This design was run with a modified .lib file in place of the original IHP SG13G2 PDK's. Gate delays, capacitances and power were changed (see the excerpt below), so these are not the results of the original IHP SG13G2. The PDK's .lef, .gds and wire RC files are unchanged.

**src/rtl/regfile_op_sequencer.sv**
```systemverilog
// Command sequencer for a 4x8 register file: fetch ra, fetch rb, execute ALU op, write back to rd.
// Optional build macro RF_SEQ_DUP_READ_SKIP_EN: when ra==rb the second read cycle is skipped.
module regfile_op_sequencer #(
  parameter int DATA_W = 8,
  parameter int ADDR_W = 2
) (
  input  logic              clk,
  input  logic              reset,
  input  logic              cmd_valid,
  output logic              cmd_ready,
  input  logic [1:0]        cmd_op,
  input  logic [ADDR_W-1:0] cmd_rd,
  input  logic [ADDR_W-1:0] cmd_ra,
  input  logic [ADDR_W-1:0] cmd_rb,
  output logic [ADDR_W-1:0] rf_raddr,
  input  logic [DATA_W-1:0] rf_rdata,
  output logic              rf_we,
  output logic [ADDR_W-1:0] rf_waddr,
  output logic [DATA_W-1:0] rf_wdata,
  output logic              done,
  output logic [DATA_W-1:0] result,
  output logic              flag_z,
  output logic              flag_n,
  output logic              flag_v
);

  typedef enum logic [2:0] {S_IDLE, S_RD_A, S_RD_B, S_EXEC, S_WB} state_t;
  typedef enum logic [1:0] {OP_ADD, OP_SUB, OP_AND, OP_MOV} op_t;

`ifdef RF_SEQ_DUP_READ_SKIP_EN
  localparam bit DUP_SKIP = 1'b1;
`else
  localparam bit DUP_SKIP = 1'b0;
`endif

  state_t              r_state;
  op_t                 r_op;
  logic [ADDR_W-1:0]   r_rd;
  logic [ADDR_W-1:0]   r_rb;
  logic [DATA_W-1:0]   r_a;
  logic [DATA_W-1:0]   r_b;
  logic                r_ready;
  logic [ADDR_W-1:0]   r_raddr;
  logic                r_we;
  logic [ADDR_W-1:0]   r_waddr;
  logic [DATA_W-1:0]   r_wdata;
  logic                r_done;
  logic [DATA_W-1:0]   r_result;
  logic                r_z;
  logic                r_n;
  logic                r_v;

  logic [DATA_W-1:0]   w_alu;
  logic                w_v;

  // NOTE: every combinational output gets a default first so no path can infer a latch.
  always_comb begin
    w_alu = r_b;
    w_v   = 1'b0;
    case (r_op)
      OP_ADD: begin
        w_alu = r_a + r_b;
        w_v   = (r_a[DATA_W-1] == r_b[DATA_W-1]) && (w_alu[DATA_W-1] != r_a[DATA_W-1]);
      end
      OP_SUB: begin
        w_alu = r_a - r_b;
        w_v   = (r_a[DATA_W-1] != r_b[DATA_W-1]) && (w_alu[DATA_W-1] != r_a[DATA_W-1]);
      end
      OP_AND:  w_alu = r_a & r_b;
      OP_MOV:  w_alu = r_b;
      default: w_alu = r_b;
    endcase
  end

  // NOTE: all state uses non-blocking assignments so every register samples pre-edge values.
  always_ff @(posedge clk or posedge reset) begin
    if (reset) begin
      r_state  <= S_IDLE;
      r_op     <= OP_ADD;
      r_rd     <= '0;
      r_rb     <= '0;
      r_a      <= '0;
      r_b      <= '0;
      r_ready  <= 1'b1;
      r_raddr  <= '0;
      r_we     <= 1'b0;
      r_waddr  <= '0;
      r_wdata  <= '0;
      r_done   <= 1'b0;
      r_result <= '0;
      r_z      <= 1'b0;
      r_n      <= 1'b0;
      r_v      <= 1'b0;
    end else begin
      r_we   <= 1'b0;
      r_done <= 1'b0;
      case (r_state)
        S_IDLE: begin
          if (cmd_valid && r_ready) begin
            r_op    <= op_t'(cmd_op);
            r_rd    <= cmd_rd;
            r_rb    <= cmd_rb;
            r_raddr <= cmd_ra;
            r_ready <= 1'b0;
            r_state <= S_RD_A;
          end
        end
        S_RD_A: begin
          r_a <= rf_rdata;
          // r_raddr still holds ra here, so it doubles as the duplicate-operand compare
          if (DUP_SKIP && (r_raddr == r_rb)) begin
            r_b     <= rf_rdata;
            r_state <= S_EXEC;
          end else begin
            r_raddr <= r_rb;
            r_state <= S_RD_B;
          end
        end
        S_RD_B: begin
          r_b     <= rf_rdata;
          r_state <= S_EXEC;
        end
        S_EXEC: begin
          r_result <= w_alu;
          r_z      <= (w_alu == '0);
          r_n      <= w_alu[DATA_W-1];
          r_v      <= w_v;
          r_we     <= 1'b1;
          r_done   <= 1'b1;
          r_waddr  <= r_rd;
          r_wdata  <= w_alu;
          r_state  <= S_WB;
        end
        S_WB: begin
          r_ready <= 1'b1;
          r_state <= S_IDLE;
        end
        default: begin
          r_ready <= 1'b1;
          r_state <= S_IDLE;
        end
      endcase
    end
  end

  assign cmd_ready = r_ready;
  assign rf_raddr  = r_raddr;
  assign rf_we     = r_we;
  assign rf_waddr  = r_waddr;
  assign rf_wdata  = r_wdata;
  assign done      = r_done;
  assign result    = r_result;
  assign flag_z    = r_z;
  assign flag_n    = r_n;
  assign flag_v    = r_v;

endmodule

```
**config.mk**
```make
export PLATFORM = ihp-sg13g2
export DESIGN_NAME = regfile_op_sequencer
export DESIGN_NICKNAME = d
export VERILOG_FILES = /design/src/rtl/regfile_op_sequencer.sv
export SDC_FILE = /design/constraint.sdc
export NUM_CORES = 1
export LEC_CHECK = 0
export BUFFER_PORTS_ARGS = -buffer_cell sg13g2_buf_2
export CORE_MARGIN = 30
export CORE_UTILIZATION = 53
export DETAILED_ROUTE_END_ITERATION = 8
export GPL_TIMING_DRIVEN = 1
export LIB_FILES = /design/modified/sg13g2_stdcell_typ_1p20V_25C.lib
export PLACE_DENSITY = 0.78
export REMOVE_ABC_BUFFERS = 1
export SYNTH_ARGS = -nofsm -noshare
export SYNTH_HDL_FRONTEND = slang
export SYNTH_SLANG_ARGS = --single-unit
```
**constraint.sdc**
```tcl
create_clock -name clk -period 1.6 [get_ports clk]
set_input_delay 0.24 -clock clk [delete_from_list [all_inputs] [get_ports clk]]
set_output_delay 0.24 -clock clk [all_outputs]
set_load 0.01 [all_outputs]
```
**ihp-sg13g2_excerpts/config.mk**
```make
# Excerpt of ihp-sg13g2/config.mk
# A value set with ?= is a default, which the design's own settings replace.
export DONT_USE_CELLS += \
sg13g2_lgcp_1 \
sg13g2_sighold \
sg13g2_slgcp_1 \
sg13g2_dfrbp_2
export MIN_ROUTING_LAYER    ?= Metal2
export MAX_ROUTING_LAYER    ?= Metal5
```
**ihp-sg13g2_excerpts/tech.lef**
```lef
# Excerpt of ihp-sg13g2/lef/sg13g2_tech.lef
LAYER Metal1
  TYPE ROUTING ;
  DIRECTION HORIZONTAL ;
  PITCH 0.42 ;
  WIDTH 0.16 ;
END Metal1
LAYER Metal2
  TYPE ROUTING ;
  DIRECTION VERTICAL ;
  PITCH 0.48 ;
  WIDTH 0.20 ;
END Metal2
LAYER Metal3
  TYPE ROUTING ;
  DIRECTION HORIZONTAL ;
  PITCH 0.42 ;
  WIDTH 0.20 ;
END Metal3
LAYER Metal4
  TYPE ROUTING ;
  DIRECTION VERTICAL ;
  PITCH 0.48 ;
  WIDTH 0.20 ;
END Metal4
LAYER Metal5
  TYPE ROUTING ;
  DIRECTION HORIZONTAL ;
  PITCH 0.42 ;
  WIDTH 0.20 ;
END Metal5
# Excerpt of ihp-sg13g2/lef/sg13g2_stdcell.lef
SITE CoreSite
  CLASS CORE ;
  SIZE 0.48 BY 3.78 ;
END CoreSite
```
**ihp-sg13g2_excerpts/setRC.tcl**
```tcl
# Excerpt of ihp-sg13g2/setRC.tcl
# Resistance in kohm and capacitance in pF, per um of wire. Final timing uses extracted values instead.
set_layer_rc -layer Metal2 -resistance 2.53519E-03 -capacitance 1.69121E-04
set_layer_rc -layer Metal3 -resistance 1.54329E-03 -capacitance 1.82832E-04
set_layer_rc -layer Metal4 -resistance 6.31424E-04 -capacitance 1.66454E-04
set_layer_rc -layer Metal5 -resistance 6.84051E-04 -capacitance 8.57431E-05
set_wire_rc -signal -resistance 2.07259E-03 -capacitance 1.73072E-04
set_wire_rc -clock -resistance 2.48603E-03 -capacitance 1.44812E-04
```
**ihp-sg13g2_excerpts/modified/cells.lib**
```liberty
/* modified .lib (not the original values) */
/* Excerpt of the modified library that the flow read. Cells: for some kinds of gate, the type with
   the most total area after synthesis of the first run. It also covers part of the worst setup path
   after layout of the first run. Delay tables are given for some arcs of that path, cut to the rows
   and columns near its slews and loads. Of an arc's conditions, only those that set its delay on
   the path are kept. Further tables are examples, with their first few index points only. Other
   cells, attributes and tables are omitted. */
/* /design/modified/sg13g2_stdcell_typ_1p20V_25C.lib (modified) */
library (sg13g2_stdcell_typ_1p20V_25C) {
  delay_model : table_lookup;
  capacitive_load_unit (1,pf);
  leakage_power_unit : "1pW";
  time_unit : "1ns";
  voltage_unit : "1V";
  input_threshold_pct_fall : 50;
  input_threshold_pct_rise : 50;
  nom_voltage : 1.2;
  output_threshold_pct_fall : 50;
  output_threshold_pct_rise : 50;
  slew_lower_threshold_pct_fall : 20;
  slew_lower_threshold_pct_rise : 20;
  slew_upper_threshold_pct_fall : 80;
  slew_upper_threshold_pct_rise : 80;
  power_lut_template (POWER_7x7ds1) {
    variable_1 : input_transition_time;
    variable_2 : total_output_net_capacitance;
  }
  lu_table_template (TIMING_DELAY_7x7ds1) {
    variable_1 : input_net_transition;
    variable_2 : total_output_net_capacitance;
  }
  power_lut_template (passive_POWER_7x1ds1) {
    variable_1 : input_transition_time;
  }
  cell (sg13g2_a21o_1) {
    area : 12.7008;
    pin (X) {
      direction : "output";
      function : "((A1*A2)+B1)";
      timing () {
        related_pin : "B1";
        timing_sense : positive_unate;
        timing_type : combinational;
        when : "(A1 * !A2)";
        cell_rise (TIMING_DELAY_7x7ds1) {
          index_1 ("0.0186, 0.0966");
          index_2 ("0.001, 0.0234");
          values ( \
            "0.0481334, 0.108456", \
            "0.0791232, 0.140865" \
          );
        }
      }
    }
    pin (A1) {
      direction : "input";
      capacitance : 0.00244582;
      rise_capacitance : 0.00243898;
      fall_capacitance : 0.00245267;
    }
    pin (A2) {
      direction : "input";
      capacitance : 0.00252661;
      rise_capacitance : 0.00256625;
      fall_capacitance : 0.00248695;
    }
    pin (B1) {
      direction : "input";
      capacitance : 0.00236847;
      rise_capacitance : 0.00242636;
      fall_capacitance : 0.00231058;
    }
  }
  cell (sg13g2_a21oi_1) {
    area : 9.072;
    cell_leakage_power : 76.6996;
    pin (Y) {
      direction : "output";
      function : "!((A1*A2)+B1)";
    }
    pin (A1) {
      direction : "input";
      capacitance : 0.00271253;
      rise_capacitance : 0.00268733;
      fall_capacitance : 0.00273773;
    }
    pin (A2) {
      direction : "input";
      capacitance : 0.00274454;
      rise_capacitance : 0.00278624;
      fall_capacitance : 0.00270284;
    }
    pin (B1) {
      direction : "input";
      capacitance : 0.00259046;
      rise_capacitance : 0.00265392;
      fall_capacitance : 0.00252701;
    }
  }
  cell (sg13g2_and2_1) {
    area : 9.072;
    cell_leakage_power : 82.566;
    pin (X) {
      direction : "output";
      function : "(A*B)";
    }
    pin (A) {
      direction : "input";
      capacitance : 0.00310192;
      rise_capacitance : 0.00310413;
      fall_capacitance : 0.0030997;
    }
    pin (B) {
      direction : "input";
      capacitance : 0.00309407;
      rise_capacitance : 0.00315919;
      fall_capacitance : 0.00302894;
    }
  }
  cell (sg13g2_and3_1) {
    area : 12.7008;
    pin (X) {
      direction : "output";
      function : "(A*B*C)";
      timing () {
        related_pin : "B";
        timing_sense : positive_unate;
        timing_type : combinational;
        cell_fall (TIMING_DELAY_7x7ds1) {
          index_1 ("0.0186, 0.0966, 0.174");
          index_2 ("0.001, 0.0234");
          values ( \
            "0.0695972, 0.130698", \
            "0.108648, 0.170859", \
            "0.134369, 0.198389" \
          );
        }
      }
    }
    pin (A) {
      direction : "input";
      capacitance : 0.00309358;
      rise_capacitance : 0.00308489;
      fall_capacitance : 0.00310225;
    }
    pin (B) {
      direction : "input";
      capacitance : 0.00306758;
      rise_capacitance : 0.00311897;
      fall_capacitance : 0.00301619;
    }
    pin (C) {
      direction : "input";
      capacitance : 0.00307743;
      rise_capacitance : 0.00314346;
      fall_capacitance : 0.00301139;
    }
  }
  cell (sg13g2_buf_1) {
    area : 7.2576;
    cell_leakage_power : 114.73;
    pin (X) {
      direction : "output";
      function : "A";
    }
    pin (A) {
      direction : "input";
      capacitance : 0.00199178;
      rise_capacitance : 0.0020176;
      fall_capacitance : 0.00196596;
    }
  }
  cell (sg13g2_buf_2) {
    area : 9.072;
    pin (X) {
      direction : "output";
      function : "A";
      timing () {
        related_pin : "A";
        timing_sense : positive_unate;
        timing_type : combinational;
        cell_fall (TIMING_DELAY_7x7ds1) {
          index_1 ("0.0186, 0.0966");
          index_2 ("0.001, 0.0468");
          values ( \
            "0.052501, 0.105408", \
            "0.0837027, 0.137728" \
          );
        }
      }
    }
    pin (A) {
      direction : "input";
      capacitance : 0.00230495;
      rise_capacitance : 0.00234344;
      fall_capacitance : 0.00226646;
    }
  }
  cell (sg13g2_dfrbpq_1) {
    area : 48.9888;
    cell_leakage_power : 536.042;
    pin (Q) {
      direction : "output";
      function : "IQ";
    }
    pin (CLK) {
      direction : "input";
      capacitance : 0.00282507;
      rise_capacitance : 0.00302874;
      fall_capacitance : 0.00258746;
      internal_power () {
        rise_power (passive_POWER_7x1ds1) {
          index_1 ("0.0186, 0.0966, 0.174");
          values ( \
            "0.0140294, 0.0135388, 0.0135724" \
          );
        }
      }
    }
    pin (D) {
      direction : "input";
      capacitance : 0.00144801;
      rise_capacitance : 0.00143772;
      fall_capacitance : 0.00145831;
    }
    pin (RESET_B) {
      direction : "input";
      capacitance : 0.00518839;
      rise_capacitance : 0.00519852;
      fall_capacitance : 0.00517995;
    }
    ff (IQ,IQN) {
      clear : "RESET_B'";
      clocked_on : "CLK";
      next_state : "D";
    }
  }
  cell (sg13g2_dfrbpq_2) {
    area : 50.8032;
    pin (Q) {
      direction : "output";
      function : "IQ";
      timing () {
        related_pin : "CLK";
        timing_sense : non_unate;
        timing_type : rising_edge;
        cell_fall (TIMING_DELAY_7x7ds1) {
          index_1 ("0.0186, 0.0966, 0.174");
          index_2 ("0.001, 0.0468, 0.078");
          values ( \
            "0.220171, 0.302503, 0.348781", \
            "0.269772, 0.35201, 0.398338", \
            "0.303188, 0.385419, 0.431752" \
          );
        }
      }
    }
    pin (CLK) {
      direction : "input";
      capacitance : 0.00283464;
      rise_capacitance : 0.00303865;
      fall_capacitance : 0.00259662;
    }
    pin (D) {
      direction : "input";
      capacitance : 0.00145175;
      rise_capacitance : 0.0014416;
      fall_capacitance : 0.0014619;
    }
    pin (RESET_B) {
      direction : "input";
      capacitance : 0.00523333;
      rise_capacitance : 0.0052439;
      fall_capacitance : 0.00522453;
    }
    ff (IQ,IQN) {
      clear : "RESET_B'";
      clocked_on : "CLK";
      next_state : "D";
    }
  }
  cell (sg13g2_inv_1) {
    area : 5.4432;
    cell_leakage_power : 54.8128;
    pin (Y) {
      direction : "output";
      function : "!(A)";
      timing () {
        related_pin : "A";
        timing_sense : negative_unate;
        timing_type : combinational;
        cell_rise (TIMING_DELAY_7x7ds1) {
          index_1 ("0.0186, 0.0966");
          index_2 ("0.001, 0.0234, 0.039");
          values ( \
            "0.0300245, 0.123949, 0.18708", \
            "0.0581568, 0.185973, 0.251619" \
          );
        }
      }
    }
    pin (A) {
      direction : "input";
      capacitance : 0.00272408;
      rise_capacitance : 0.00277324;
      fall_capacitance : 0.00267492;
    }
  }
  cell (sg13g2_mux2_1) {
    area : 18.144;
    cell_leakage_power : 145.34;
    pin (X) {
      direction : "output";
      function : "(!S*A0)+(S*A1)";
      timing () {
        related_pin : "A0";
        timing_sense : positive_unate;
        timing_type : combinational;
        cell_rise (TIMING_DELAY_7x7ds1) {
          index_1 ("0.0186, 0.0966, 0.174");
          index_2 ("0.001, 0.0234, 0.039");
          values ( \
            "0.0832059, 0.157582, 0.204333", \
            "0.120608, 0.195335, 0.242187", \
            "0.14606, 0.221728, 0.26873" \
          );
        }
      }
      internal_power () {
        related_pin : "S";
        rise_power (POWER_7x7ds1) {
          index_1 ("0.0186, 0.0966");
          index_2 ("0.001, 0.0234, 0.039");
          values ( \
            "0.015249, 0.0158884, 0.0159346", \
            "0.0150955, 0.0157025, 0.0158006" \
          );
        }
      }
    }
    pin (A0) {
      direction : "input";
      capacitance : 0.00300299;
      rise_capacitance : 0.00304885;
      fall_capacitance : 0.00295713;
    }
    pin (A1) {
      direction : "input";
      capacitance : 0.00311538;
      rise_capacitance : 0.00316105;
      fall_capacitance : 0.00306971;
    }
    pin (S) {
      direction : "input";
      capacitance : 0.00545433;
      rise_capacitance : 0.00550432;
      fall_capacitance : 0.00540435;
    }
  }
  cell (sg13g2_nand2_1) {
    area : 7.2576;
    cell_leakage_power : 50.3723;
    pin (Y) {
      direction : "output";
      function : "!(A*B)";
      timing () {
        related_pin : "A";
        timing_sense : negative_unate;
        timing_type : combinational;
        cell_rise (TIMING_DELAY_7x7ds1) {
          index_1 ("0.0186, 0.0966, 0.174");
          index_2 ("0.001, 0.0234, 0.039");
          values ( \
            "0.0197647, 0.0755685, 0.113184", \
            "0.0380239, 0.112676, 0.151633", \
            "0.047136, 0.142078, 0.185688" \
          );
        }
      }
    }
    pin (A) {
      direction : "input";
      capacitance : 0.00297251;
      rise_capacitance : 0.00301547;
      fall_capacitance : 0.00292955;
    }
    pin (B) {
      direction : "input";
      capacitance : 0.00306746;
      rise_capacitance : 0.00318891;
      fall_capacitance : 0.00294601;
    }
  }
  cell (sg13g2_nor2_1) {
    area : 7.2576;
    cell_leakage_power : 76.2896;
    pin (Y) {
      direction : "output";
      function : "!(A+B)";
    }
    pin (A) {
      direction : "input";
      capacitance : 0.00340556;
      rise_capacitance : 0.00337364;
      fall_capacitance : 0.00343748;
    }
    pin (B) {
      direction : "input";
      capacitance : 0.00326935;
      rise_capacitance : 0.0033519;
      fall_capacitance : 0.00318678;
    }
  }
  cell (sg13g2_nor2b_2) {
    area : 12.7008;
    pin (Y) {
      direction : "output";
      function : "!(A+!B_N)";
      timing () {
        related_pin : "B_N";
        timing_sense : positive_unate;
        timing_type : combinational;
        cell_fall (TIMING_DELAY_7x7ds1) {
          index_1 ("0.0186, 0.0966");
          index_2 ("0.001, 0.0468, 0.078");
          values ( \
            "0.0924655, 0.171306, 0.218996", \
            "0.141029, 0.221254, 0.269034" \
          );
        }
      }
    }
    pin (A) {
      direction : "input";
      capacitance : 0.00635225;
      rise_capacitance : 0.00652734;
      fall_capacitance : 0.00617717;
    }
    pin (B_N) {
      direction : "input";
      capacitance : 0.00300213;
      rise_capacitance : 0.00305202;
      fall_capacitance : 0.00295223;
    }
  }
  cell (sg13g2_o21ai_1) {
    area : 9.072;
    cell_leakage_power : 105.111;
    pin (Y) {
      direction : "output";
      function : "!((A1+A2)*B1)";
      timing () {
        related_pin : "A1";
        timing_sense : negative_unate;
        timing_type : combinational;
        cell_fall (TIMING_DELAY_7x7ds1) {
          index_1 ("0.0186, 0.0966");
          index_2 ("0.001, 0.0234");
          values ( \
            "0.041245, 0.125832", \
            "0.0651589, 0.157134" \
          );
        }
      }
      internal_power () {
        related_pin : "B1";
        rise_power (POWER_7x7ds1) {
          index_1 ("0.0186, 0.0966");
          index_2 ("0.001, 0.0234");
          values ( \
            "0.00208863, 0.002722", \
            "0.00189948, 0.00243091" \
          );
        }
      }
    }
    pin (A1) {
      direction : "input";
      capacitance : 0.00340527;
      rise_capacitance : 0.00349882;
      fall_capacitance : 0.00331171;
    }
    pin (A2) {
      direction : "input";
      capacitance : 0.00337401;
      rise_capacitance : 0.00356282;
      fall_capacitance : 0.0031852;
    }
    pin (B1) {
      direction : "input";
      capacitance : 0.00324173;
      rise_capacitance : 0.00333262;
      fall_capacitance : 0.00315084;
    }
  }
  cell (sg13g2_or2_1) {
    area : 9.072;
    cell_leakage_power : 116.044;
    pin (X) {
      direction : "output";
      function : "(A+B)";
    }
    pin (A) {
      direction : "input";
      capacitance : 0.00308594;
      rise_capacitance : 0.00307413;
      fall_capacitance : 0.00309774;
    }
    pin (B) {
      direction : "input";
      capacitance : 0.0028714;
      rise_capacitance : 0.0029362;
      fall_capacitance : 0.00280659;
    }
  }
  cell (sg13g2_or4_1) {
    area : 14.5152;
    pin (X) {
      direction : "output";
      function : "(A+B+C+D)";
      timing () {
        related_pin : "A";
        timing_sense : positive_unate;
        timing_type : combinational;
        cell_fall (TIMING_DELAY_7x7ds1) {
          index_1 ("0.0186, 0.0966");
          index_2 ("0.001, 0.0234");
          values ( \
            "0.186325, 0.273292", \
            "0.21251, 0.299456" \
          );
        }
      }
    }
    pin (A) {
      direction : "input";
      capacitance : 0.00323481;
      rise_capacitance : 0.00325127;
      fall_capacitance : 0.00321835;
    }
    pin (B) {
      direction : "input";
      capacitance : 0.00312144;
      rise_capacitance : 0.00316531;
      fall_capacitance : 0.00307757;
    }
    pin (C) {
      direction : "input";
      capacitance : 0.00308049;
      rise_capacitance : 0.00314421;
      fall_capacitance : 0.00301677;
    }
    pin (D) {
      direction : "input";
      capacitance : 0.00297786;
      rise_capacitance : 0.00310821;
      fall_capacitance : 0.00284751;
    }
  }
  cell (sg13g2_xnor2_1) {
    area : 14.5152;
    cell_leakage_power : 132.442;
    pin (Y) {
      direction : "output";
      function : "!(A^B)";
      timing () {
        related_pin : "A";
        timing_sense : non_unate;
        timing_type : combinational;
        cell_rise (TIMING_DELAY_7x7ds1) {
          index_1 ("0.0186, 0.0966, 0.174");
          index_2 ("0.001, 0.0234, 0.039");
          values ( \
            "0.0582038, 0.199464, 0.295691", \
            "0.0876734, 0.233884, 0.330501", \
            "0.105981, 0.263613, 0.361064" \
          );
        }
      }
    }
    pin (A) {
      direction : "input";
      capacitance : 0.00545314;
      rise_capacitance : 0.00548533;
      fall_capacitance : 0.00542094;
    }
    pin (B) {
      direction : "input";
      capacitance : 0.00493566;
      rise_capacitance : 0.00495632;
      fall_capacitance : 0.004915;
    }
  }
}
```
The following results are with the modified .lib, not the original.
* Word-level counts from Yosys, hierarchy flattened
Cells that the tools add are included.
** Cells by class
- Add/sub/neg operators :: 2
- Eq/ne operators :: 11
- Muxes and demuxes :: 9
- Bitwise gates (word level) :: 2
- Reduce and logical (&&, ||, !) cells :: 11
** Operators with widths (number)
- 8-bit case mux with 4 select lines :: 1
- 3-bit case mux with 4 select lines :: 1
- 8-bit adder :: 1
- 8-bit bitwise AND :: 1
- 8-bit logical NOT :: 1
- 8-bit subtractor :: 1
- 3-bit by 2-bit equality test with 1-bit output (second input constant) :: 2
- 2-bit AND reduction :: 3
- 2-bit equality test (second input constant) :: 2
- 1-bit case mux with 2 select lines :: 2
- 2-bit case mux with 2 select lines :: 1
- 3-bit by 1-bit equality test with 1-bit output (second input constant) :: 1
- 1-bit logical AND :: 3
- 3-bit logical NOT :: 1
- 3-bit two-way mux :: 1
- 1-bit inequality test :: 3
- 3-bit OR reduction :: 1
- 2-bit by 1-bit equality test with 1-bit output (second input constant) :: 1
- 2-bit logical NOT :: 1
- 1-bit two-way mux :: 2
- 2-bit two-way mux :: 1
- 2-bit inequality test (second input constant) :: 1
- 2-bit nonzero test :: 1
- 1-bit equality test :: 1
- 1-bit inverter :: 1
** Word-level totals
- Bits in registers :: 42
- Input port bits :: 19
- Output and inout bits :: 26

* Depth between registers and ports, before layout
Gate-level depths: netlist of the first run.
- Word-level depth :: 4
- Gate-level depth with buffers :: 10
- Mapped depth without buffers :: 9

* Worst setup path before layout of the first run
No wires, ideal clock.
- Kind :: register to register
- Start point :: register r_b[2]
- End point :: register r_result[6] (netlist: result[6])
- Arrival :: 1.418 ns
- Required time :: 1.447 ns
- Path slack :: 0.028 ns
- Cell stages (with the launch flop) :: 11
- Path buffers :: 1
- Period minus slack after synthesis :: 1.572 ns
- Cells stage by stage :: dfrbpq_1 -> buf_16 -> nor2b_2 -> nor3_1 -> a21o_1 -> nor4_2 -> nor4_2 -> nor2_1 -> or4_1 -> a21oi_1 -> a21o_1
** On the way
- Word-level cells in the longest chain between the ends :: 2
- Elaborated cells between the ends (all ways) :: 3
- Classes of those cells :: 2 x add/sub; 1 x mux
** Ends and longest elaborated chain
- start: declaration :: line 41 : logic [DATA_W-1:0] r_b;
- start signal: assignment :: line 112 : r_b <= rf_rdata;
- start signal: assignment :: line 120 : r_b <= rf_rdata;
- 8-bit subtractor / 8-bit adder (equally long branches) :: line 66, 62
- 8-bit case mux with 4 select lines (*) :: line 60 : case (r_op)
- end signal: assignment :: line 124 : r_result <= w_alu;
- end: declaration :: line 48 : logic [DATA_W-1:0] r_result;
Mark *: on every way between the ends. The rest lies on a longest branch, timed or not.
A chain may end at the register's enable or synchronous reset.

* Final worst setup path of the first run
- Start point :: register r_a[2]
- End point :: register r_result[6] (netlist: result[6])
** On the way
- Word-level cells in the longest chain between the ends :: 2
- Elaborated cells between the ends (all ways) :: 3
- Classes of those cells :: 2 x add/sub; 1 x mux
** Ends and longest elaborated chain
- start: declaration :: line 40 : logic [DATA_W-1:0] r_a;
- start signal: assignment :: line 109 : r_a <= rf_rdata;
- 8-bit subtractor / 8-bit adder (equally long branches) :: line 66, 62
- 8-bit case mux with 4 select lines (*) :: line 60
Marks and branches as above.

* Use of the excerpt's cells after synthesis of the first run
** Cells by type
- dfrbpq_1 :: number 41, total area 2008.5 um2
- o21ai_1 :: number 39, total area 353.8 um2
- mux2_1 :: number 18, total area 326.6 um2
- nand2_1 :: number 41, total area 297.6 um2
- nor2_1 :: number 30, total area 217.7 um2
- a21oi_1 :: number 19, total area 172.4 um2
- buf_1 :: number 20, total area 145.2 um2
- a21o_1 :: number 10, total area 127.0 um2
- and2_1 :: number 8, total area 72.6 um2
- inv_1 :: number 11, total area 59.9 um2
- and3_1 :: number 4, total area 50.8 um2
- or2_1 :: number 5, total area 45.4 um2
- xnor2_1 :: number 3, total area 43.5 um2
- nor2b_2 :: number 3, total area 38.1 um2
- buf_2 :: number 2, total area 18.1 um2
- or4_1 :: number 1, total area 14.5 um2
- other types (21) :: number 90, total area 1168.2 um2
- all cells :: number 345, total area 5159.9 um2

* Worst setup path after layout of the first run, arc by arc
Extracted parasitics: loads include the wires, and delays are computed at the effective capacitance, not at the whole load.
** Launch
- Kind :: register to register
- Clock arrival at the launching flip-flop :: 0.1869 ns
** Arcs
- dfrbpq_2 :: pins CLK to Q, transitions rise to fall, input wire delay 0.0000 ns, slew at the input 0.0373 ns, load 0.0152 pF, arc delay 0.2575 ns, arrival at the output 0.4444 ns
- buf_2 :: pins A to X, transitions fall to fall, input wire delay 0.0001 ns, slew at the input 0.0478 ns, load 0.0320 pF, arc delay 0.1001 ns, arrival at the output 0.5446 ns
- or2_2 :: pins B to X, transitions fall to fall, input wire delay 0.0005 ns, slew at the input 0.0528 ns, load 0.0180 pF, arc delay 0.1583 ns, arrival at the output 0.7033 ns
- and3_1 :: pins B to X, transitions fall to fall, input wire delay 0.0001 ns, slew at the input 0.0537 ns, load 0.0034 pF, arc delay 0.0939 ns, arrival at the output 0.7973 ns
- a21oi_1 :: pins A2 to Y, transitions fall to rise, input wire delay 0.0000 ns, slew at the input 0.0253 ns, load 0.0099 pF, arc delay 0.1001 ns, arrival at the output 0.8975 ns
- and3_1 :: pins B to X, transitions rise to rise, input wire delay 0.0001 ns, slew at the input 0.1017 ns, load 0.0083 pF, arc delay 0.1656 ns, arrival at the output 1.0632 ns
- o21ai_1 :: pins A1 to Y, transitions rise to fall, input wire delay 0.0000 ns, slew at the input 0.0548 ns, load 0.0108 pF, arc delay 0.0908 ns, arrival at the output 1.1540 ns
- nor2b_2 :: pins B_N to Y, transitions fall to fall, input wire delay 0.0001 ns, slew at the input 0.0850 ns, load 0.0078 pF, arc delay 0.1456 ns, arrival at the output 1.2998 ns
- or4_1 :: pins A to X, transitions fall to fall, input wire delay 0.0000 ns, slew at the input 0.0408 ns, load 0.0080 pF, arc delay 0.2210 ns, arrival at the output 1.5209 ns
- a21oi_1 :: pins A2 to Y, transitions fall to rise, input wire delay 0.0001 ns, slew at the input 0.0562 ns, load 0.0030 pF, arc delay 0.0734 ns, arrival at the output 1.5944 ns
- a21o_1 :: pins B1 to X, transitions rise to rise, input wire delay 0.0000 ns, slew at the input 0.0570 ns, load 0.0022 pF, arc delay 0.0666 ns, arrival at the output 1.6610 ns
** At the end point
- Arrival :: 1.6610 ns
- Required time :: 1.6392 ns
- Path slack :: -0.0218 ns

The following results are with the modified .lib, not the original.
==> results of run 1 <==
-- sequential cells by signal (all words and copies together) (netlist names) --
name	cells
r_a	8
r_b	8
result	8
r_state	3
r_op	2
r_rb	2
r_rd	2
rf_raddr	2
rf_waddr	2
cmd_ready	1
done	1
flag_v	1
flag_z	1
-- cell usage in the layout, fill, tap and decap left out, types with 8 or more instances in the layout --
| master | n |
|---|---|
| sg13g2_a21oi_1 | 16 |
| sg13g2_inv_1 | 18 |
| sg13g2_dfrbpq_1 | 34 |
| sg13g2_nand3_1 | 11 |
| sg13g2_o21ai_1 | 39 |
| sg13g2_buf_2 | 57 |
| sg13g2_a21o_1 | 10 |
| sg13g2_mux2_1 | 18 |
| sg13g2_buf_1 | 64 |
| sg13g2_nor2_1 | 25 |
| sg13g2_buf_4 | 10 |
| sg13g2_nor2b_1 | 10 |
| sg13g2_nand2_1 | 41 |
| sg13g2_nand2b_1 | 10 |
| sg13g2_and2_1 | 8 |
-- per-layer routing --
| layer | global-route usage (%) | vias to the layer above | wire length, microns |
|---|---|---|---|
| Metal5 | 0 | - | 28 |
| Metal2 | 14.2 | 1235 | 5590 |
| Metal1 | - | 1417 | - |
| Metal4 | 0 | 5 | 495 |
| Metal3 | 8.07 | 99 | 4300 |
-- worst max path at each step --
stage	to	slack, ns	depth (start not counted)
2_1_floorplan	result[6]$_DFFE_PP0P_	-0.38	9
3_3_place_gp	result[6]$_DFFE_PP0P_	0.03	9
3_5_place_dp	result[6]$_DFFE_PP0P_	-0.008	9
4_1_cts	result[6]$_DFFE_PP0P_	-0.0004	10
5_1_grt	flag_z$_DFFE_PP0P_	-0.11	13
6_report	result[6]$_DFFE_PP0P_	-0.02	10
-- cell families after synthesis --
family | synth area share (%)
AO/OA/AOI/OAI | 16.2
XOR/XNOR | 1.13
buffers and inverters | 10.9
flip-flops | 38.9
multiplexers | 7.45
AND/OR/NAND/NOR | 25.4
-- power groups by stage --
| stage | clock [mW] | combinational [mW] | sequential (mW) |
|---|---|---|---|
| 6_report | 0.492 | 0.169 | 1.73 |
| 5_1_grt | 0.543 | 0.180 | 1.73 |
| 4_1_cts | 0.506 | 0.154 | 1.73 |
| 3_5_place_dp | 0 | 0.149 | 1.74 |
| 3_3_place_gp | 0 | 0.145 | 1.74 |
| 2_1_floorplan | 0 | 0.0921 | 1.75 |
-- cell usage after synthesis (8+ instances only) --
cell             count
sg13g2_nor2b_1      11
sg13g2_a21oi_1      19
sg13g2_nand2b_1     10
sg13g2_and2_1        8
sg13g2_nand2_1      41
sg13g2_inv_1        11
sg13g2_o21ai_1      39
sg13g2_nor2_1       30
sg13g2_nand3_1      11
sg13g2_mux2_1       18
sg13g2_buf_1        20
sg13g2_dfrbpq_1     41
sg13g2_a21o_1       10
-- metrics by stage --
stage | setup slack (ns) | setup TNS (ns) | cells | power [mW] | util, %
5_1_grt | -0.109 | -0.276 | 450 | 2.45 | 61.9
3_3_place_gp | 0.0291 | 0 | 420 | 1.89 | 57.9
6_report | -0.0218 | -0.0235 | 450 | 2.39 | 61.9
4_1_cts | -0.000352 | -0.000352 | 439 | 2.39 | 60.1
3_5_place_dp | -0.00824 | -0.0156 | 420 | 1.89 | 57.9
2_1_floorplan | -0.381 | -3.05 | 310 | 1.84 | -
-- worst min-delay path: cells and delay by family --
family          cells  cell delay (ns)
compound gates      1             0.03
simple gates        1             0.03
buf+inv             1             0.05
-- final cells by class --
type                            count  area share (%)
Sequential cell                    41            33.8
Inverter                           16            1.67
Clock inverter                      7           0.637
Multi-Input combinational cell    253            44.3
Timing Repair Buffer              124            17.4
Clock buffer                        9            2.18
-- repair_timing --
item,4_1_cts,5_1_grt
setup buffers,3,11
gates resized for setup,6,22
pin swaps,2,16
setup endpoints to repair,2,6
==> results.txt, run 1 <==
----------------------------------------------------
[Clock network]
  Clk pin slew, worst setup/hold paths ... 0.04 ns
  Total clock buffers created by CTS ... 9
  Clock insertion delay at the later pin of the skew report ... 0.19 ns
  Clk buf depth ... 2
  Root buffer cell ... sg13g2_buf_4
  CTS hold repair buffers ... 0
  Clock sink count ... 41
  Clock tree from TritonCTS ... done
  CTS H-tree depth ... 3

[Yosys]
  Dominant synthesized flop cell ... sg13g2_dfrbpq_1
  Cell area after synthesis ... 5160 sq um
  Largest cells by area after synthesis ... sg13g2_dfrbpq_1 (39%), sg13g2_o21ai_1 (6.9%), sg13g2_mux2_1 (6.3%), sg13g2_nand2_1 (5.8%), sg13g2_nor2_1 (4.2%)
  Most area-hungry cell type in the Yosys netlist ... sg13g2_dfrbpq_1
  Syn. warnings ... 1
  Sequential share of the synthesized area ... 38.9%
  Number of register bits inferred by synthesis ... 41
  Syn avg cell area ... 15.0 sq um
  Library cells used by synthesis ... 37
  Post-Synthesis Cells ... 345
  Share of Yosys cell area claimed by the top area cell type ... 38.9%

[Final layout]
  Growth of design area from synthesis to finish ... 16.0%
  Share of cells above drive strength 1 ... 22.9%
  Fill cell count ... 522
  FF+latch area ... 2020 sq um
  Ant. Diodes ... 0
  Multi-input gate area ... 2650 sq um
  Final instance area ... 5980 sq um
  Net total in the final layout ... 464

[GRT]
  Antenna violations before repair ... 0
  Global-route wire length before repair ... 16.1 mm
  Gr usage total ... 5.38%
  Via count of the first global-routing pass ... 2642
  Overall overflow remaining after global route ... 0
  Maximum number of pins on one net before global-route repair ... 9

[Worst setup path]
  Worst EP arrival ... 1.66 ns
  Delay of the slowest cell on the worst path ... 0.26 ns
  Slowest cell on the critical path ... sg13g2_dfrbpq_2
  Maximum fanout along the worst path ... 8
  Element type at the critical path end ... register
  Worst Path Required ... 1.64 ns
  Worst setup path category ... reg2reg
  Crit start category ... register
  Total buffers and inverters traversed by the critical path ... 1
  Endpoint of the worst-slack reg-to-reg timing path ... result[6]$_DFFE_PP0P_
  Dominant delay contributor by cell family on the critical path ... simple AND/OR/NAND/NOR gates
  Critical R2R Launch ... r_a[2]$_DFFE_PP0P_
  First element of the critical path ... r_a[2]$_DFFE_PP0P_
  Setup slack, reg-to-reg ... -0.02 ns
  Cell-by-cell listing of the critical path ... buf_2, or2_2, and3_1, a21oi_1, and3_1, o21ai_1, nor2b_2, or4_1, a21oi_1, a21o_1
  Depth of the worst register-to-register path ... 10

[Pwr]
  Share of power burned in the clock network ... 20.6%
  Total power per unit cell area ... 400 nW/um^2
  Worst IR Drop VDD ... 4.68 mV
  Sequential Power Share ... 72.4%
  Switching Share ... 13.2%
  Leak ... 177 nW
  Sw Pwr ... 316 uW
  Part of the power in combinational logic ... 7.1%
  Internal power ... 2.08 mW

[Run]
  Maximum Capacitance Violations ... 0

[STA]
  Final clock skew ... 0.00675 ns
  Setup repair after global routing missed its margin ... yes
  Final worst path period share ... 101%
  Final worst-path setup slack ... -0.0218 ns
  Max-fanout violation count ... 0
  Worst hold slack ... 0.204 ns
  Hold Vio Cnt, Final ... 0
  Total setup violations reported at the end of the flow ... 2
  Max frequency ... 617 MHz
  Time the final worst path needs with I/O delays and setup ... 1.62 ns
  Worst rel slew slack ... 90.7%
  Actual slew at the worst max-slew pin ... 0.232 ns
  Final max-slew violation count ... 0

[Detailed routing]
  Average routed wire per standard cell ... 23.2 microns
  DRC violation total after the first TritonRoute iteration ... 105
  Vias per std cell ... 6.12
  Total number of vias ... 2756
  Number of optimization iterations in the first detailed-route pass ... 4
  Number of routed nets with antenna violations ... 0
  Number of remaining DRC errors ... 0
  Sum of routed wire length over all layers ... 10.4 mm

[Die]
  Initial core utilization ... 53.4%
  Number of core rows ... 26
  Die Area ... 25200 sq um
  Number of well taps ... 0
  Die width ... 159 microns
  Number of ports placed on the die boundary ... 45
  Placeable core region ... 9670 sq um
  Height of the die ... 159 microns

[Status]
  Outcome ... finished, violations left
  Violations in the final reports ... setup timing

[Hold path]
  Instance count along the most critical hold path ... 3
  Launch point of the worst hold path ... cmd_op[1]
  Worst min path class ... in2reg
  Endpoint of the worst hold path ... r_op[1]$_DFFE_PP0P_

[Place]
  Half-perimeter wire length after placement ... 7.98 mm
  I/O Buffers ... 44
  Placed Instance Area ... 5600 sq um
  GP Congestion ... 0.515

----------------------------------------------------
(Power assumes the default switching activity.)
==> run 2: changes to the inputs <==
Settings changed: CAP_MARGIN set to 20, CORE_UTILIZATION 53 to 63, PLACE_DENSITY 0.78 to 0.88.
Clock period 1.6 ns to 2.1 ns, I/O delays scaled along.
The following results are with the modified .lib, not the original.
==> run 2 against run 1 <==
The run now ends clean. Count of clock-buffer cells in the layout is the same. Via count decreased by 9.5%. Die area fell by 10%. Global-route usage up 0.47 points. Combinational power is 40% lower. Register-to-register slack better by 0.22 ns. Highest routed layer unchanged.
==> results.txt, run 2 (same netlist as run 1, synthesis figures left out) <==
----------------------------------------------------
[Detailed routing]
  Number of routed nets with antenna violations ... 0
  Total number of vias ... 2495
  Sum of routed wire length over all layers ... 9.55 mm
  Number of remaining DRC errors ... 0
  Number of optimization iterations in the first detailed-route pass ... 4
  Average routed wire per standard cell ... 24.2 microns
  Vias per std cell ... 6.32
  DRC violation total after the first TritonRoute iteration ... 143

[STA]
  Final clock skew ... 0.00628 ns
  Final worst path period share ... 90.8%
  Total setup violations reported at the end of the flow ... 0
  Hold Vio Cnt, Final ... 0
  Setup repair after global routing missed its margin ... no
  Max frequency ... 525 MHz
  Actual slew at the worst max-slew pin ... 0.241 ns
  Max-fanout violation count ... 0
  Final max-slew violation count ... 0
  Total Negative Setup Slacks ... 0 ns
  Worst rel slew slack ... 90.4%
  Time the final worst path needs with I/O delays and setup ... 1.91 ns

[Hold path]
  Launch point of the worst hold path ... cmd_op[1]
  Endpoint of the worst hold path ... r_op[1]$_DFFE_PP0P_
  Worst min path class ... in2reg
  Instance count along the most critical hold path ... 3

[Die]
  Initial core utilization ... 65.8%
  Die width ... 151 microns
  Number of ports placed on the die boundary ... 45
  Number of core rows ... 23
  Height of the die ... 151 microns
  Placeable core region ... 7850 sq um
  Die Area ... 22700 sq um
  Number of well taps ... 0

[Final layout]
  Net total in the final layout ... 409
  Share of cells above drive strength 1 ... 17.2%
  Commonest non-fill, non-tap cell in the layout ... sg13g2_buf_2
  Top library cells by usage in the layout, fill and taps aside ... sg13g2_buf_2 (44), sg13g2_nand2_1 (41), sg13g2_dfrbpq_1 (41)
  Growth of design area from synthesis to finish ... 5.45%
  Final instance area ... 5440 sq um
  Ant. Diodes ... 0

[Pwr]
  Worst IR Drop VDD ... 3.52 mV
  Leak ... 123 nW
  Overall power consumption ... 1.80 mW
  Total power per unit cell area ... 332 nW/um^2

[GRT]
  Global-route wire length before repair ... 15.1 mm
  Via count of the first global-routing pass ... 2514
  Gr usage total ... 5.85%
  Overall overflow remaining after global route ... 0
  Antenna violations before repair ... 0
  Maximum number of pins on one net before global-route repair ... 9

[Worst setup path]
  Setup slack, reg-to-reg ... 0.19 ns
  Maximum fanout along the worst path ... 8
  Depth of the worst register-to-register path ... 10
  Crit start category ... register
  Critical R2R Launch ... r_a[4]$_DFFE_PP0P_
  Endpoint of the worst-slack reg-to-reg timing path ... result[6]$_DFFE_PP0P_
  Element type at the critical path end ... register
  Worst Path Required ... 2.13 ns
  Worst setup path category ... reg2reg
  Worst EP arrival ... 1.94 ns

[Place]
  Placed Instance Area ... 5270 sq um
  GP Congestion ... 0.531
  I/O Buffers ... 44
  Half-perimeter wire length after placement ... 7.68 mm

[Clock network]
  Total clock buffers created by CTS ... 9
  Clock tree from TritonCTS ... done
  Total setup buffers inserted after CTS ... 0
  Clock sink count ... 41
  CTS hold repair buffers ... 0
  Root buffer cell ... sg13g2_buf_4
  Clk pin slew, worst setup/hold paths ... 0.04 ns
  Clock insertion delay at the later pin of the skew report ... 0.19 ns
  Clk buf depth ... 2
  Count of instances resized after the clock tree is built ... 0
  CTS H-tree depth ... 3

[Status]
  Outcome ... completed

[Run]
  Maximum Capacitance Violations ... 0

----------------------------------------------------
==> run 2: changes by cell type in the layout (fill, tap and decap cells not counted), moves of 3 or more <==
cell,delta
sg13g2_a21oi_1,+3
sg13g2_a21oi_2,-3
sg13g2_buf_1,-39
sg13g2_buf_2,-13
sg13g2_dfrbpq_1,+7
sg13g2_dfrbpq_2,-7
sg13g2_nor2_1,+5
sg13g2_nor2_2,-5
==> run 2: area by class of cell <==
type                       count  area (sq um)
sequential                    41          2010
inverter                      16          96.2
clock inverter                 7          38.1
multi-input combinational    253          2590
clock buffer                   9           131
timing repair buffer          69           581
fill                         401          2400
==> run 2: layer usage <==
| layer | up-vias | track usage [%] | wire (microns) |
|---|---|---|---|
| Metal1 | 1307 | - | - |
| Metal2 | 1122 | 14.7 | 4930 |
| Metal3 | 64 | 9.31 | 4280 |
| Metal4 | 2 | 0 | 333 |
| Metal5 | - | 0 | 3 |
==> run 2: worst max-delay path, stage by stage (launching register included) <==
cell and delay [ns]:
sg13g2_dfrbpq_1 0.26, sg13g2_buf_1 0.17, sg13g2_nor2b_2 0.12, sg13g2_nor3_1 0.22
sg13g2_a21o_1 0.18, sg13g2_nor4_2 0.07, sg13g2_nor4_2 0.27, sg13g2_nor2_1 0.10
sg13g2_or4_1 0.23, sg13g2_a21oi_1 0.08, sg13g2_a21o_1 0.07
==> run 2: worst max path at each step <==
stage	slack [ns]	startpoint	to	cells after the start
3_5_place_dp	0.21	r_a[4]$_DFFE_PP0P_	result[6]$_DFFE_PP0P_	10
6_report	0.19	r_a[4]$_DFFE_PP0P_	result[6]$_DFFE_PP0P_	10
3_3_place_gp	0.36	r_b[4]$_DFFE_PP0P_	result[6]$_DFFE_PP0P_	9
4_1_cts	0.18	r_a[4]$_DFFE_PP0P_	result[6]$_DFFE_PP0P_	10
5_1_grt	0.01	r_a[4]$_DFFE_PP0P_	result[6]$_DFFE_PP0P_	10
2_1_floorplan	0.12	r_op[0]$_DFFE_PP0P_	result[6]$_DFFE_PP0P_	9
==> run 2: power by group <==
| part | internal, mW | total [mW] | switching [mW] |
|---|---|---|---|
| Clock | 0.196 | 0.384 | 0.188 |
| Combinational | 0.0559 | 0.102 | 0.0462 |
| Sequential | 1.31 | 1.32 | 0.00857 |
| Total | 1.56 | 1.80 | 0.243 |
==> run 2: stage by stage <==
stage / cells / hold slack, ns / utilization, % / setup slack, ns
3_3_place_gp: 379 / 0.327 / 67.2 / 0.364
5_1_grt: 395 / 0.265 / 69.4 / 0.0133
4_1_cts: 395 / 0.265 / 69.4 / 0.182
3_5_place_dp: 379 / 0.338 / 67.2 / 0.210
6_report: 395 / 0.277 / 69.4 / 0.194
2_1_floorplan: 310 / 0.319 / - / 0.119
==> run 3: changes to the inputs <==
Settings changed: CELL_PAD_IN_SITES_DETAIL_PLACEMENT set to 0, CELL_PAD_IN_SITES_GLOBAL_PLACEMENT set to 2, CORE_UTILIZATION 63 to 41, PLACE_DENSITY 0.88 to unset, PLACE_DENSITY_LB_ADDON set to 0.1.
The following results are with the modified .lib, not the original.
==> run 3 against run 2 <==
Hold slack lost 0.0061 ns. Largest cell class unchanged. Clock skew grew 0.0021 ns. Die area grew 31%. Setup slack gained 0.062 ns. Register-to-register slack gained 0.06 ns. Clock power grew 1%. Global-route usage shrank 0.84 points. Core utilization shrank 25 points.
==> results.txt, run 3 (same netlist as run 1, synthesis figures left out) <==
----------------------------------------------------
[Pwr]
  Part of the power in combinational logic ... 5.8%
  Share of power burned in the clock network ... 21.5%
  Total power per unit cell area ... 331 nW/um^2
  Worst IR Drop VDD ... 3.62 mV
  Sequential Power Share ... 72.7%
  Overall power consumption ... 1.81 mW
  Internal power ... 1.56 mW
  Sw Pwr ... 250 uW
  Switching Share ... 13.8%
  Leak ... 277 nW

[Die]
  Die Area ... 29600 sq um
  Die width ... 172 microns
  Initial core utilization ... 42.1%
  Number of ports placed on the die boundary ... 45
  Height of the die ... 172 microns
  Number of well taps ... 0
  Number of core rows ... 29
  Placeable core region ... 12300 sq um

[Worst setup path]
  Delay of the slowest cell on the worst path ... 0.33 ns
  Worst EP arrival ... 1.88 ns
  Worst setup path category ... reg2reg
  Worst Path Required ... 2.14 ns
  Slowest cell on the critical path ... sg13g2_dfrbpq_1
  Setup slack, reg-to-reg ... 0.26 ns
  Crit start category ... register
  Depth of the worst register-to-register path ... 10
  Maximum fanout along the worst path ... 6
  Element type at the critical path end ... register
  Critical R2R Launch ... r_a[4]$_DFFE_PP0P_
  Cell-by-cell listing of the critical path ... buf_1, nor2b_2, nor3_1, a21o_1, nor4_2, nor4_2, nor2_1, or4_1, a21oi_1, a21o_1
  Endpoint of the worst-slack reg-to-reg timing path ... result[6]$_DFFE_PP0P_

[Final layout]
  Core utilization of the finished layout ... 44.7%
  Share of cells above drive strength 1 ... 17.3%
  Ant. Diodes ... 0
  Commonest non-fill, non-tap cell in the layout ... sg13g2_buf_2
  Growth of design area from synthesis to finish ... 6.19%
  Final instance area ... 5480 sq um
  Top library cells by usage in the layout, fill and taps aside ... sg13g2_buf_2 (45), sg13g2_nand2_1 (41), sg13g2_dfrbpq_1 (41)
  Net total in the final layout ... 414

[GRT]
  Antenna violations before repair ... 0
  Via count of the first global-routing pass ... 2515
  Gr usage total ... 5.01%
  Maximum number of pins on one net before global-route repair ... 9
  Overall overflow remaining after global route ... 0
  Global-route wire length before repair ... 16.4 mm

[STA]
  Max-fanout violation count ... 0
  Total Negative Setup Slacks ... 0 ns
  Actual slew at the worst max-slew pin ... 0.299 ns
  Hold Vio Cnt, Final ... 0
  Total setup violations reported at the end of the flow ... 0
  Max frequency ... 542 MHz
  Final worst path period share ... 87.8%
  Time the final worst path needs with I/O delays and setup ... 1.84 ns
  Final max-slew violation count ... 0
  Worst rel slew slack ... 88.1%
  Final clock skew ... 0.00835 ns
  Setup repair after global routing missed its margin ... no

[Place]
  GP Congestion ... 0.496
  I/O Buffers ... 44
  Half-perimeter wire length after placement ... 8.62 mm
  Placed Instance Area ... 5310 sq um

[Detailed routing]
  Sum of routed wire length over all layers ... 10.8 mm
  Number of optimization iterations in the first detailed-route pass ... 4
  Metal2 layer wirelength in the final routing ... 5.77 mm
  Average routed wire per standard cell ... 26.9 microns
  Total number of vias ... 2471
  Vias per std cell ... 6.18
  DRC violation total after the first TritonRoute iteration ... 127
  Number of routed nets with antenna violations ... 0
  Number of remaining DRC errors ... 0
  Metal4 routed wirelength ... 157 microns
  Metal3 wire length ... 4.84 mm

[Hold path]
  Worst min path class ... in2reg
  Launch point of the worst hold path ... rf_rdata[6]
  Endpoint of the worst hold path ... r_a[6]$_DFFE_PP0P_
  Instance count along the most critical hold path ... 3

[Clock network]
  CTS H-tree depth ... 3
  Root buffer cell ... sg13g2_buf_4
  Clk buf depth ... 2
  CTS hold repair buffers ... 0
  Total setup buffers inserted after CTS ... 0
  Clock insertion delay at the later pin of the skew report ... 0.19 ns
  Count of instances resized after the clock tree is built ... 0
  Clock tree from TritonCTS ... done
  Clock sink count ... 41
  Clk pin slew, worst setup/hold paths ... 0.05 ns
  Total clock buffers created by CTS ... 9

[Run]
  Maximum Capacitance Violations ... 0

[Status]
  Outcome ... completed

----------------------------------------------------
[run 3: critical path, delay by kind of cell, from the launching register on]
| kind | cells | cell delay [ns] |
|---|---|---|
| AOI/OAI and AO/OA | 3 | 0.32 |
| buffers and inverters | 1 | 0.15 |
| DFF | 1 | 0.33 |
| and+or+nand+nor | 6 | 0.91 |
[run 3: stage by stage]
| stage | setup WS (ns) | hold WS (ns) | instances |
|---|---|---|---|
| after floorplan | 0.119 | 0.319 | 310 |
| after global placement | 0.316 | 0.332 | 384 |
| after detailed placement | 0.273 | 0.330 | 384 |
| after CTS | 0.247 | 0.264 | 400 |
| after global routing | 0.109 | 0.257 | 400 |
| final | 0.256 | 0.271 | 400 |
[run 3: layout make-up]
cell class                 count  area [sq um]
fill                         789          6780
multi-input combinational    253          2590
sequential                    41          2010
timing repair buffer          74           619
clock buffer                   9           131
inverter                      16          96.2
clock inverter                 7          38.1
[run 3: how the worst max path moves through the flow]
| stage | startpoint | endpoint | cells past startpoint | slack [ns] |
|---|---|---|---|---|
| floorplan | r_op[0]$_DFFE_PP0P_ | result[6]$_DFFE_PP0P_ | 9 | 0.12 |
| global placement | r_b[4]$_DFFE_PP0P_ | result[6]$_DFFE_PP0P_ | 9 | 0.32 |
| detailed placement | r_b[4]$_DFFE_PP0P_ | result[6]$_DFFE_PP0P_ | 9 | 0.27 |
| CTS | r_b[4]$_DFFE_PP0P_ | result[6]$_DFFE_PP0P_ | 9 | 0.25 |
| global route | r_a[3]$_DFFE_PP0P_ | result[6]$_DFFE_PP0P_ | 9 | 0.11 |
| finish | r_a[4]$_DFFE_PP0P_ | result[6]$_DFFE_PP0P_ | 10 | 0.26 |
[run 3: power groups by stage]
stage                     logic, mW  clock network, mW  registers [mW]
after CTS                     0.105              0.401            1.32
after global routing          0.114              0.431            1.32
final                         0.105              0.389            1.32
after global placement        0.104                  0            1.33
after detailed placement      0.104                  0            1.33
after floorplan              0.0702                  0            1.33
[run 3: layer usage]
layer / track usage [%] / part of all wire [%]
Metal2: 12.4 / 54
Metal3: 8.13 / 45
Metal4: 0 / 1.5
Metal5: 0 / 0
